## src/rtl/gshare_pht.sv

```systemverilog
// Gshare predictor: PC XOR global history indexes 2-bit saturating counters. Prediction and mispredict flag are
// registered, so both appear 1 cycle after their strobe. No backpressure: every pred_req and upd_en is accepted.
module gshare_pht #(
    parameter int         IDX_W    = 3,
    parameter int         PC_W     = 8,
    parameter int         PC_LSB   = 0,
    parameter logic [1:0] CNT_INIT = 2'b01
) (
    input  logic             clk,
    input  logic             reset_n,
    input  logic             pred_req,
    input  logic [PC_W-1:0]  pred_pc,
    input  logic [IDX_W-1:0] ghr_in,
    output logic             pred_valid,
    output logic             pred_taken,
    output logic [IDX_W-1:0] pred_idx,
    input  logic             upd_en,
    input  logic [IDX_W-1:0] upd_idx,
    input  logic             upd_taken,
    output logic             upd_mispredict,
    output logic             ghr_shift_en,
    output logic             ghr_shift_bit
);
    localparam int DEPTH = 1 << IDX_W;

    logic [1:0]       pht_q [DEPTH];
    logic [1:0]       pht_d [DEPTH];
    logic [IDX_W-1:0] idx;
    logic [1:0]       upd_cnt;
    logic             unused_pc;

    logic             pred_valid_q, pred_valid_d;
    logic             pred_taken_q, pred_taken_d;
    logic [IDX_W-1:0] pred_idx_q, pred_idx_d;
    logic             upd_mispredict_q, upd_mispredict_d;
    logic             ghr_shift_en_q, ghr_shift_en_d;
    logic             ghr_shift_bit_q, ghr_shift_bit_d;

    assign idx       = pred_pc[PC_LSB +: IDX_W] ^ ghr_in;
    assign upd_cnt   = pht_q[upd_idx];
    assign unused_pc = ^pred_pc;

    // The prediction reads pht_q, so a same-cycle update to the same entry is not bypassed.
    always_comb begin
        pht_d            = pht_q;
        pred_valid_d     = pred_req;
        pred_taken_d     = pred_taken_q;
        pred_idx_d       = pred_idx_q;
        upd_mispredict_d = 1'b0;
        ghr_shift_en_d   = upd_en;
        ghr_shift_bit_d  = ghr_shift_bit_q;
        if (pred_req) begin
            pred_taken_d = pht_q[idx][1];
            pred_idx_d   = idx;
        end
        if (upd_en) begin
            upd_mispredict_d = (upd_cnt[1] != upd_taken);
            ghr_shift_bit_d  = upd_taken;
            if (upd_taken) begin
                if (upd_cnt != 2'b11) pht_d[upd_idx] = upd_cnt + 2'd1;
            end else begin
                if (upd_cnt != 2'b00) pht_d[upd_idx] = upd_cnt - 2'd1;
            end
        end
    end

    always_ff @(posedge clk or negedge reset_n) begin
        if (!reset_n) begin
            for (int i = 0; i < DEPTH; i++) pht_q[i] <= CNT_INIT;
            pred_valid_q     <= 1'b0;
            pred_taken_q     <= 1'b0;
            pred_idx_q       <= '0;
            upd_mispredict_q <= 1'b0;
            ghr_shift_en_q   <= 1'b0;
            ghr_shift_bit_q  <= 1'b0;
        end else begin
            for (int i = 0; i < DEPTH; i++) pht_q[i] <= pht_d[i];
            pred_valid_q     <= pred_valid_d;
            pred_taken_q     <= pred_taken_d;
            pred_idx_q       <= pred_idx_d;
            upd_mispredict_q <= upd_mispredict_d;
            ghr_shift_en_q   <= ghr_shift_en_d;
            ghr_shift_bit_q  <= ghr_shift_bit_d;
        end
    end

    assign pred_valid     = pred_valid_q;
    assign pred_taken     = pred_taken_q;
    assign pred_idx       = pred_idx_q;
    assign upd_mispredict = upd_mispredict_q;
    assign ghr_shift_en   = ghr_shift_en_q;
    assign ghr_shift_bit  = ghr_shift_bit_q;
endmodule

```

## config.mk

```make
export PLATFORM = asap7
export DESIGN_NAME = gshare_pht
export DESIGN_NICKNAME = d
export VERILOG_FILES = /design/src/rtl/gshare_pht.sv
export SDC_FILE = /design/constraint.sdc
export NUM_CORES = 1
export LEC_CHECK = 0
export BUFFER_PORTS_ARGS = -buffer_cell BUFx2_ASAP7_75t_R
export CAP_MARGIN = 20
export CORE_ASPECT_RATIO = 0.5
export CORE_MARGIN = 2
export CORE_UTILIZATION = 50
export CORNER = TC
export CTS_BUF_LIST = BUFx8_ASAP7_75t_R BUFx16f_ASAP7_75t_R
export DETAILED_ROUTE_END_ITERATION = 16
export PLACE_DENSITY = 0.72
export SLEW_MARGIN = 25
export SYNTH_ARGS = -nofsm -noshare
export SYNTH_HDL_FRONTEND = slang
export SYNTH_SLANG_ARGS = --single-unit
```

## constraint.sdc

```tcl
# times in ps, capacitances in fF
create_clock -name clk -period 677 [get_ports clk]
set_clock_uncertainty 5 [all_clocks]
set_input_delay 101.55 -clock clk [delete_from_list [all_inputs] [get_ports clk]]
set_output_delay 101.55 -clock clk [all_outputs]
set_load 2 [all_outputs]
```

### After elaboration in Yosys (flattened, before gate mapping)

Cells that the tools add are included.
Widths: inputs -> output; s select.

| operators by class | value |
|---|---|
| reductions and logical operators | 4 |
| shift operators | 0 |
| bitwise logic cells | 3 |
| equal/unequal tests | 3 |
| multiplexer cells | 14 |
| magnitude comparators | 3 |
| multipliers | 0 |
| divide/modulo/power cells | 0 |
| add/sub/neg operators | 2 |

Operators with widths:

| cell | count |
|---|---|
| $mux 16 | 3 |
| $bwmux 16 | 2 |
| $bmux 2 s3 | 2 |
| $mux 2 | 5 |
| $ge 4x4->1 const B | 2 |
| $not 3->4 | 2 |
| $demux 2 s3 | 1 |
| $lt 4x1->1 const B | 1 |
| $reduce_bool 2->1 | 2 |
| $reduce_and 3->1 | 1 |
| $xor 3x3->3 | 1 |
| $add 2x1->2 const B | 1 |
| $ne 2x1->1 const B | 1 |
| $ne 2x2->1 const B | 1 |
| $sub 2x1->2 const B | 1 |
| $logic_and 1x1->1 | 1 |
| $mux 1 | 1 |
| $ne 1x1->1 | 1 |

| storage, ports and cells | value |
|---|---|
| bits of input ports | 19 |
| word-level logic and storage cells | 43 |
| memory bits (read-only) | 0 |
| bits in registers | 24 |
| memory bits (writable) | 0 |
| memories kept | 0 |
| latch bits | 0 |
| output and inout port bits | 8 |

### Longest topological paths before layout

Gate-level depths: netlist of run 1.

| depth | value |
|---|---|
| depth in word-level cells | 8 |
| gate-level depth with buffers | 8 |
| gate-level depth less buffers | 6 |

### Least setup slack after synthesis of run 1

Ideal clock, no wire load.

| timing path | value |
|---|---|
| path kind | input-to-reg |
| start | input upd_idx[2] |
| end | register pht_q[14] (netlist name) |
| buffers on the path | 2 |
| library setup time | 18.9 ps |
| setup slack | 329.2 ps |
| stages | 8 |
| arrival | 323.9 ps |
| path through | BUFx6f -> OR2x2 -> OA211x2 -> AO22x2 -> OA211x2 -> BUFx6f -> AO221x1 -> XOR2x2 |

| between the ends | value |
|---|---|
| cells in the longest elaborated chain, start to end | 8 |
| elaborated cells on any way between the ends | 21 |
| classes of those cells | add/sub: 2; order compare: 2; eq/ne: 2; mux: 10; bitwise: 1; reduce/logical: 4 |

RTL lines:

| what | RTL line | text |
|---|---|---|
| start, declared | 18 | `input logic [IDX_W-1:0] upd_idx,` |
| $not 3->4 (not written as such) * | 40, 60, 62 |  |
| $bmux 2 s3 (tied with other cells) | 40 | `assign upd_cnt = pht_q[upd_idx];` |
| $mux 2 (not written as such) or $logic_and 1x1->1 (tied branches) | 40, 60, 62 |  |
| $mux 2, on equally long branches | 40, 60, 62 |  |
| $sub 2x1->2 (tied with other cells) | 62 | `if (upd_cnt != 2'b00) pht_d[upd_idx] = upd_cnt - 2'd1;` |
| $bwmux 16, on equally long branches | 62, 60 |  |
| $mux 16, on equally long branches | 62, 60 |  |
| $mux 16 | 59 | `if (upd_taken) begin` |
| end, declared | 26 | `logic [1:0] pht_q [DEPTH];` |

Every way passes the cells marked *; elsewhere a longest branch is shown, timed or not. The select of a mux whose other input is x is not followed.
A chain may end at the register's enable or synchronous reset.

### Worst setup path in the final report of run 1

| timing path | value |
|---|---|
| start | input upd_idx[2] |
| end | register pht_q[15] (netlist name) |

The elaborated chain is that of the path after synthesis.

==> results of run 1 <==
## stage by stage
stage | hold slack [ps] | cell area [um^2] | setup slack [ps] | instances | total power [mW]
after global placement | 64.84 | 28.53 | 281.1 | 254 | 0.1622
after global routing | 60.42 | 29.13 | 319.9 | 258 | 0.1988
after detailed placement | 64.92 | 28.53 | 279.4 | 254 | 0.1632
final | 60.62 | 29.13 | 325.7 | 258 | 0.1926
after CTS | 60.09 | 29.13 | 331.7 | 258 | 0.1927
after floorplan | 65.93 | 26.78 | 329.2 | 206 | 0.1521
## sequential cells by signal, indices dropped and copies added, names as in the netlist
name,cells
ghr_shift_en,1
pred_valid,1
pht_q,16
ghr_shift_bit,1
pred_taken,1
upd_mispredict,1
pred_idx,3
## cell families after synthesis
kind of cell / after synthesis / share of synthesized area
buffers and inverters: 31 / 0.07070
other: 1 / 0.001697
flip-flops: 24 / 0.3529
XOR/XNOR: 10 / 0.06222
AND/OR/NAND/NOR: 51 / 0.1804
AO/OA/AOI/OAI: 66 / 0.3320
## worst min path at each step
| stage | end | slack (ps) |
|---|---|---|
| after floorplan | pht_q[10] | 66 |
| after global placement | pred_taken | 65 |
| after detailed placement | pred_taken | 65 |
| after CTS | pred_valid | 60 |
| after global routing | pred_valid | 60 |
| final | pred_valid | 61 |
## layout by cell type, fill, tap and decap left out, types with 5 or more instances in the layout
master / n
OA211x2: 8
NAND2x1: 14
AOI21x1: 6
NOR2x1: 5
TIEHIx1: 24
OR3x1: 8
AO32x1: 5
XOR2x2: 8
OA21x2: 13
AO221x1: 14
DFFASRHQNx1: 24
AO211x2: 5
INVx1: 20
AO21x1: 5
AND3x1: 8
AND2x2: 8
BUFx2: 21
OAI22x1: 5
AND4x1: 5
## worst max-delay path, delay by kind of cell
| family | cells | cell delay [ps] |
|---|---|---|
| AO/OA/AOI/OAI | 4 | 158 |
| buffers and inverters | 2 | 73 |
| AND/OR/NAND/NOR | 1 | 37 |
## cells in the mapped netlist, drive strengths merged
library cell,n
AND2,8
OA21,13
TIEHI,1
NOR2,5
OR2,2
NAND2,14
AO211,5
XOR2,8
OAI22,5
AO221,14
AO32,5
AND4,5
AOI22,1
BUF,9
OAI21,3
XNOR2,2
AO21,5
DFFASRHQN,24
AND3,9
OR3,8
OA211,8
INV,22
AO22,1
AOI21,6
## final cells by class
type / count / area share
Clock buffer: 3 / 0.01802
Sequential cell: 24 / 0.3123
Inverter: 22 / 0.03403
Clock inverter: 1 / 0.002503
Tap cell: 36 / 0.03604
Multi-Input combinational cell: 127 / 0.5085
Timing Repair Buffer: 21 / 0.05255
Tie cell: 24 / 0.03604
## metal layers
metal  GRT usage  wire length (um)  part of all wire
M7             0                 0                 0
M6             0                 0                 0
M5       0.01401                17             0.033
M4       0.01678                63              0.12
M3       0.09577               236              0.46
M2        0.1185               198              0.38
## power by group
part | total, mW | switching (mW) | leakage, nW | internal (mW)
combinational | 0.0871 | 0.0424 | 13.3 | 0.0447
sequential | 0.0759 | 0.0129 | 4.44 | 0.0629
clock | 0.0297 | 0.0139 | 0.793 | 0.0158
total | 0.193 | 0.0692 | 18.5 | 0.123
==> impl_metrics.ini, run 1 <==
[routing]
ant_nets = 0
post_drt_via_cell_ratio = 7.512
firstDrtPassIters = 4
drt_iter0_drc = 59
wirelength_um = 515
detail_route.wl_per_cell_um = 1.996
drc = 0
via_count = 1938

[global_route]
grt_usage = 0.05043
grt_start_max_net_pins = 25
grt.overflow.total = 0
grt_pass1_wl_um = 835
grt_pass1_vias = 1734

[setup_path]
r2r_slack_ps = 363
required_ps = 700
path_class = in -> reg
max_stage_delay_ps = 55
end_kind = flip-flop
cp-start-kind = input port
crit_start = upd_idx[2]
r2r-start = pht_q[1]
arrival_ps = 374
reg2regPathDepth = 6
r2r-end = pht_q[0]
critPathSlowestCell = AO211x2
crit_chain = BUFx2 > INVx2 > OA211x2 > AOI22x1 > AO211x2 > AND3x4 > AO221x1
cp_max_fo = 17
endpoint = pht_q[15]

[power_and_ir_drop]
power_density_nw_per_um2 = 6612
leakagePower_nw = 18.50
vdd_drop_max_uv = 2420

[place]
portBuffers = 21
hpwl_um = 377.7
gp_congestion = 0.5848

[timing]
setup-tns-final_ps = 0
drv_slew = 0
final.period_utilization = 0.5188
rsz0062_at_grt = false
fmax_mhz = 2847
hold_viol = 0
worst_slew_pin_slew_ps = 118.9
period_needed_ps = 351.3
max_slew_margin = 0.6284
finalSetupViolations = 0

[cells_and_area]
num_antenna_cells = 0
regArea_um2 = 9.098
multi_input_area_um2 = 14.81
final_nets = 242
fillCellCount = 256
drive_gt1_frac = 0.3378
fin_util = 0.5936
syn2layout_area_growth_pct = 13.01

[die]
die_w_um = 14.15
initial_core_util = 0.5252
pin_count = 27
row_count = 18
dieArea_um2 = 128.5
chipHeight_um = 9.077
fp.coreArea_um2 = 49.08

[cts]
cts_hold_buf = 0
cts_max_path_buffers = 2
path_clk_slew_ps = 17
cts_resized = 0
root_buffer = BUFx8
clock_latency_ps = 47
htreeDepth = 1
cts_made_buffers = 3
cts_tree = done
clkSinkCount = 24
cts_setup_buffers = 0

[synth]
synthCells = 183
syn_area_um2 = 25.78
ys_ff_latch = 24
ys_seq_area_frac = 0.3529
avgSynthCellArea_um2 = 0.1409
synth_top_area_cell = DFFASRHQNx1
synthDistinctLibCells = 28
synth_top_area_share = 0.3529
ys_warn_count = 1
synthTopCellsByArea = DFFASRHQNx1 35%, AO221x1 7.9%, OA21x2 5.1%

[min_path]
hp-class = in -> reg
whs_path_depth = 1
hp-start = pred_req

[status]
status = finished, final reports clean

[job]
cap_violations = 0
No activity file was read; power rests on OpenSTA's default activity.
==> run 2: changes to the inputs <==
--- a/config.mk
+++ b/config.mk
@@ -5,6 +5,7 @@
 export SDC_FILE = /design/constraint.sdc
 export NUM_CORES = 1
 export LEC_CHECK = 0
+export ABC_AREA = 1
 export BUFFER_PORTS_ARGS = -buffer_cell BUFx2_ASAP7_75t_R
 export CAP_MARGIN = 20
 export CORE_ASPECT_RATIO = 0.5
@@ -13,7 +14,7 @@
 export CORNER = TC
 export CTS_BUF_LIST = BUFx8_ASAP7_75t_R BUFx16f_ASAP7_75t_R
 export DETAILED_ROUTE_END_ITERATION = 16
-export PLACE_DENSITY = 0.72
+export PLACE_DENSITY = 0.75
 export SLEW_MARGIN = 25
 export SYNTH_ARGS = -nofsm -noshare
 export SYNTH_HDL_FRONTEND = slang
==> constraint.sdc (replaced) <==
# times in ps, capacitances in fF
create_clock -name clk -period 300 [get_ports clk]
set_clock_uncertainty 5 [all_clocks]
set_input_delay 45 -clock clk [delete_from_list [all_inputs] [get_ports clk]]
set_output_delay 45 -clock clk [all_outputs]
set_load 2 [all_outputs]
==> impl_metrics.ini, run 2 <==
[timing]
finalSetupViolations = 0
drv_slew = 0
setup-tns-final_ps = 0
hold_viol = 0
fmax_mhz = 3416
max_slew_margin = 0.6381
worst_slew_pin_slew_ps = 115.8
final.period_utilization = 0.9759
period_needed_ps = 292.8
rsz0062_at_grt = true

[synth]
syn_area_um2 = 27.35
synth_top_area_share = 0.3326
async_flop_share = 1.000
synth_top_area_cell = DFFASRHQNx1
avgSynthCellArea_um2 = 0.1334
synth_ff_type = DFFASRHQNx1
ys_seq_area_frac = 0.3326
yosysMostFrequentCell = NOR2x1
ys_warn_count = 1
synthTopCellsByArea = DFFASRHQNx1 33%, NOR2x1 12%, NAND3x1 8.2%
ys_top_cells_by_count = 39 x NOR2x1, 31 x INVx1, 24 x DFFASRHQNx1
ys_ff_latch = 24
synthDistinctLibCells = 26
synthCells = 205

[global_route]
grt_start_max_net_pins = 25
grt_pass1_wl_um = 817
grt_pass1_vias = 1741
grt.overflow.total = 0
grt_usage = 0.04575

[power_and_ir_drop]
finalPower_mw = 0.4291
leakagePower_nw = 19.66
vdd_drop_max_uv = 4857
power_density_nw_per_um2 = 13450

[routing]
drc = 0
ant_nets = 0
wirelength_um = 469
via_count = 1800
drt_iter0_drc = 13
firstDrtPassIters = 3
post_drt_via_cell_ratio = 6.102
detail_route.wl_per_cell_um = 1.590

[place]
placed_cell_area_um2 = 31.39
portBuffers = 21
hpwl_um = 393.4
gp_congestion = 0.5628

[cts]
cts_made_buffers = 3
cts_tree = done
cts_max_path_buffers = 2
root_buffer = BUFx8
cts_setup_buffers = 0
cts_hold_buf = 0
htreeDepth = 1
cts_resized = 0
clkSinkCount = 24
path_clk_slew_ps = 16
clock_latency_ps = 46

[job]
cap_violations = 0

[die]
initial_core_util = 0.5428
die_w_um = 14.46
dieArea_um2 = 133.5
fp.coreArea_um2 = 50.39
chipHeight_um = 9.230
pin_count = 27
row_count = 18

[setup_path]
path_class = reg -> reg
arrival_ps = 316
required_ps = 323
end_kind = flip-flop
cp-start-kind = flip-flop
cp_max_fo = 10
reg2regPathDepth = 9

[cells_and_area]
fillCellCount = 264
drive_gt1_frac = 0.2008
fin_area_um2 = 31.92
num_antenna_cells = 0
final_common_cell = NOR2x1
top_register = pht_q
final_nets = 280
final_cell_mix = 39 x NOR2x1, 31 x INVx1, 24 x DFFASRHQNx1, 24 x TIEHIx1, 21 x BUFx2
largest_register_ffs = 16
syn2layout_area_growth_pct = 16.68

[min_path]
hp-class = in -> reg
whs_path_depth = 1

[status]
status = finished, final reports clean
run 2: critical path, stage by stage, from the launching register on:
cell and delay [ps]:
DFFASRHQNx1 71, INVx1 26, NAND2x1 15, AOI21x1 14, OAI21x1 17, NAND3x1 33
NOR2x1 23, NOR2x2 35, AOI21x1 18, NOR2x1 13
run 2: worst paths after layout:
kind / from / endpoint / slack [ps]
setup / recovery: pht_q[9] / pht_q[15] / 7
hold / removal: upd_en / ghr_shift_en / 4
setup reg to reg: pht_q[9] / pht_q[15] / 7
hold reg to reg: pht_q[10] / pht_q[10] / 57
max in group asynchronous: reset_n / pht_q[6] / 223
min in group asynchronous: reset_n / pred_idx[2] / 11
run 2: cell type report:
class	count	area, um^2	area share
multi-input cells	139	15.56	0.4874
flip-flops and latches	24	9.098	0.2851
repair buffers	36	3.076	0.09639
inverters	33	1.560	0.04888
well taps	36	1.050	0.03289
tie cells	24	1.050	0.03289
clock buffers	3	0.5249	0.01645
run 2: routing by layer:
layer	wire length (um)	track usage	vias up
M7	0	0	-
M1	-	-	717
M3	207	0.08148	93
M4	52	0.01966	13
M5	15	0.01124	0
M2	194	0.1112	977
M6	0	0	0
run 2: power by group:
group          internal [mW]  leakage [nW]  switching [mW]  total [mW]
logic                 0.0806          14.6           0.119       0.199
clock network         0.0342         0.716          0.0279      0.0621
registers              0.137          4.32          0.0306       0.168
total                  0.252          19.7           0.177       0.429
run 2: kinds of logic after synthesis:
| logic type | share of synthesized area |
|---|---|
| buffers and inverters | 0.09701 |
| AOI/OAI and AO/OA | 0.1860 |
| DFF | 0.3326 |
| xor gates and xnor gates | 0.05597 |
| other | 0.001599 |
| and+or+nand+nor | 0.3268 |
run 2: metrics by stage:
step                std cells  hold slack, ps    util  setup slack (ps)
finish                    295           3.947  0.6334             7.227
floorplan                 228           13.33       -             25.02
global route              295           3.802  0.6334           -0.1756
CTS                       295           3.087  0.6334             12.31
detailed placement        292           53.97  0.6230            -13.06
global placement          292           53.23  0.6230            -9.804
==> run 3: changes to the inputs <==
--- a/config.mk
+++ b/config.mk
@@ -12,10 +12,10 @@
 export CORE_MARGIN = 2
 export CORE_UTILIZATION = 50
 export CORNER = TC
-export CTS_BUF_LIST = BUFx8_ASAP7_75t_R BUFx16f_ASAP7_75t_R
+export CTS_BUF_LIST = BUFx16f_ASAP7_75t_R
 export DETAILED_ROUTE_END_ITERATION = 16
 export PLACE_DENSITY = 0.75
-export SLEW_MARGIN = 25
+export SLEW_MARGIN = 20
 export SYNTH_ARGS = -nofsm -noshare
 export SYNTH_HDL_FRONTEND = slang
 export SYNTH_SLANG_ARGS = --single-unit
==> impl_metrics.ini, run 3 (synthesis gave the netlist of run 2 again) <==
[cells_and_area]
fin_util = 0.6421
final_cell_mix = 39 x NOR2x1, 31 x INVx1, 24 x DFFASRHQNx1, 24 x TIEHIx1, 21 x BUFx2
final_nets = 280
final_cells = 295
final_common_cell = NOR2x1
num_antenna_cells = 0
drive_gt1_frac = 0.2008
syn2layout_area_growth_pct = 18.28
top_register = pht_q
largest_register_ffs = 16

[setup_path]
arrival_ps = 304
r2r_slack_ps = 9
path_class = reg -> reg
critPathSlowestCell = DFFASRHQNx1
cp-start-kind = flip-flop
required_ps = 313
crit_chain = INVx1 > NAND2x1 > AOI21x1 > OAI21x1 > NAND3x1 > NOR2x1 > NOR2x2 > AOI21x1 > NOR2x1
max_stage_delay_ps = 69
end_kind = flip-flop
cp_max_fo = 10
reg2regPathDepth = 9

[place]
hpwl_um = 393.4
place_inst = 292
portBuffers = 21
gp_congestion = 0.5628

[power_and_ir_drop]
vdd_drop_max_uv = 6042
leakagePower_nw = 20.47
power_density_nw_per_um2 = 14510

[cts]
root_buffer = BUFx16f
cts_max_path_buffers = 2
htreeDepth = 1
cts_tree = done
cts_made_buffers = 3
cts_hold_buf = 0
path_clk_slew_ps = 11
clkSinkCount = 24
cts_resized = 0
clock_latency_ps = 37
cts_setup_buffers = 0

[global_route]
grt_pass1_wl_um = 816
grt_pass1_vias = 1720
grt_usage = 0.04596
grt_start_max_net_pins = 25
grt.overflow.total = 0

[die]
chipHeight_um = 9.230
dieArea_um2 = 133.5
row_count = 18
initial_core_util = 0.5428
die_w_um = 14.46
fp.coreArea_um2 = 50.39
pin_count = 27

[timing]
period_needed_ps = 290.8
worst_slew_pin_slew_ps = 116.8
drv_slew = 0
finalSetupViolations = 0
final.period_utilization = 0.9695
fmax_mhz = 3438
max_slew_margin = 0.6351
rsz0062_at_grt = false
hold_viol = 0

[job]
cap_violations = 0

[min_path]
hp-class = in -> reg
whs_path_depth = 1

[routing]
via_count = 1804
drt_iter0_drc = 13
post_drt_via_cell_ratio = 6.115
firstDrtPassIters = 3
drc = 0
detail_route.wl_per_cell_um = 1.590
wirelength_um = 469
ant_nets = 0

[status]
status = finished, final reports clean
run 3: metrics by stage:
stage	hold slack (ps)	TNS (ps)	worst slack, ps	instance area [um^2]	total power [mW]
after floorplan	13.33	0	25.02	28.36	0.3341
after global placement	53.23	-120.2	-9.804	31.39	0.3663
after detailed placement	53.97	-176.8	-13.06	31.39	0.3696
after CTS	13.28	0	11.86	32.35	0.4719
after global routing	14.20	0	0.02301	32.35	0.4869
final	13.89	0	9.151	32.35	0.4696
run 3: per-layer routing:
| metal | track usage | share of wire | vias up | wire length [um] |
|---|---|---|---|---|
| M2 | 0.1125 | 0.41 | 979 | 191 |
| M5 | 0.01306 | 0.034 | 0 | 16 |
| M4 | 0.01966 | 0.12 | 12 | 55 |
| M3 | 0.07990 | 0.44 | 96 | 206 |
| M1 | - | - | 717 | - |
| M6 | 0 | 0 | 0 | 0 |
| M7 | 0 | 0 | - | 0 |
run 3: critical path: cells and delay by family (launching register included):
family          cells  cell delay [ps]
buf+inv             1               26
simple gates        5              118
compound gates      3               49
flops               1               69
run 3: final timing paths:
check	endpoint	startpoint
setup reg to reg	pht_q[15]	pht_q[9]
max in group asynchronous	pht_q[6]	reset_n
hold reg to reg	pht_q[10]	pht_q[10]
setup / recovery	pht_q[15]	pht_q[9]
hold / removal	ghr_shift_en	upd_en
min in group asynchronous	pred_idx[2]	reset_n
run 3: area by class of cell:
| type | count | area [um^2] |
|---|---|---|
| fill | 261 | 18.04 |
| timing repair buffer | 36 | 3.076 |
| sequential | 24 | 9.098 |
| tie | 24 | 1.050 |
| multi-input combinational | 139 | 15.56 |
| inverter | 33 | 1.560 |
| clock buffer | 3 | 0.9623 |
| tap | 36 | 1.050 |
run 3: power by group:
part	internal (mW)	total [mW]	switching (mW)	leakage, nW
combinational	0.0806	0.199	0.119	14.6
clock	0.0693	0.102	0.0324	1.53
sequential	0.138	0.168	0.0307	4.32
total	0.288	0.470	0.182	20.5
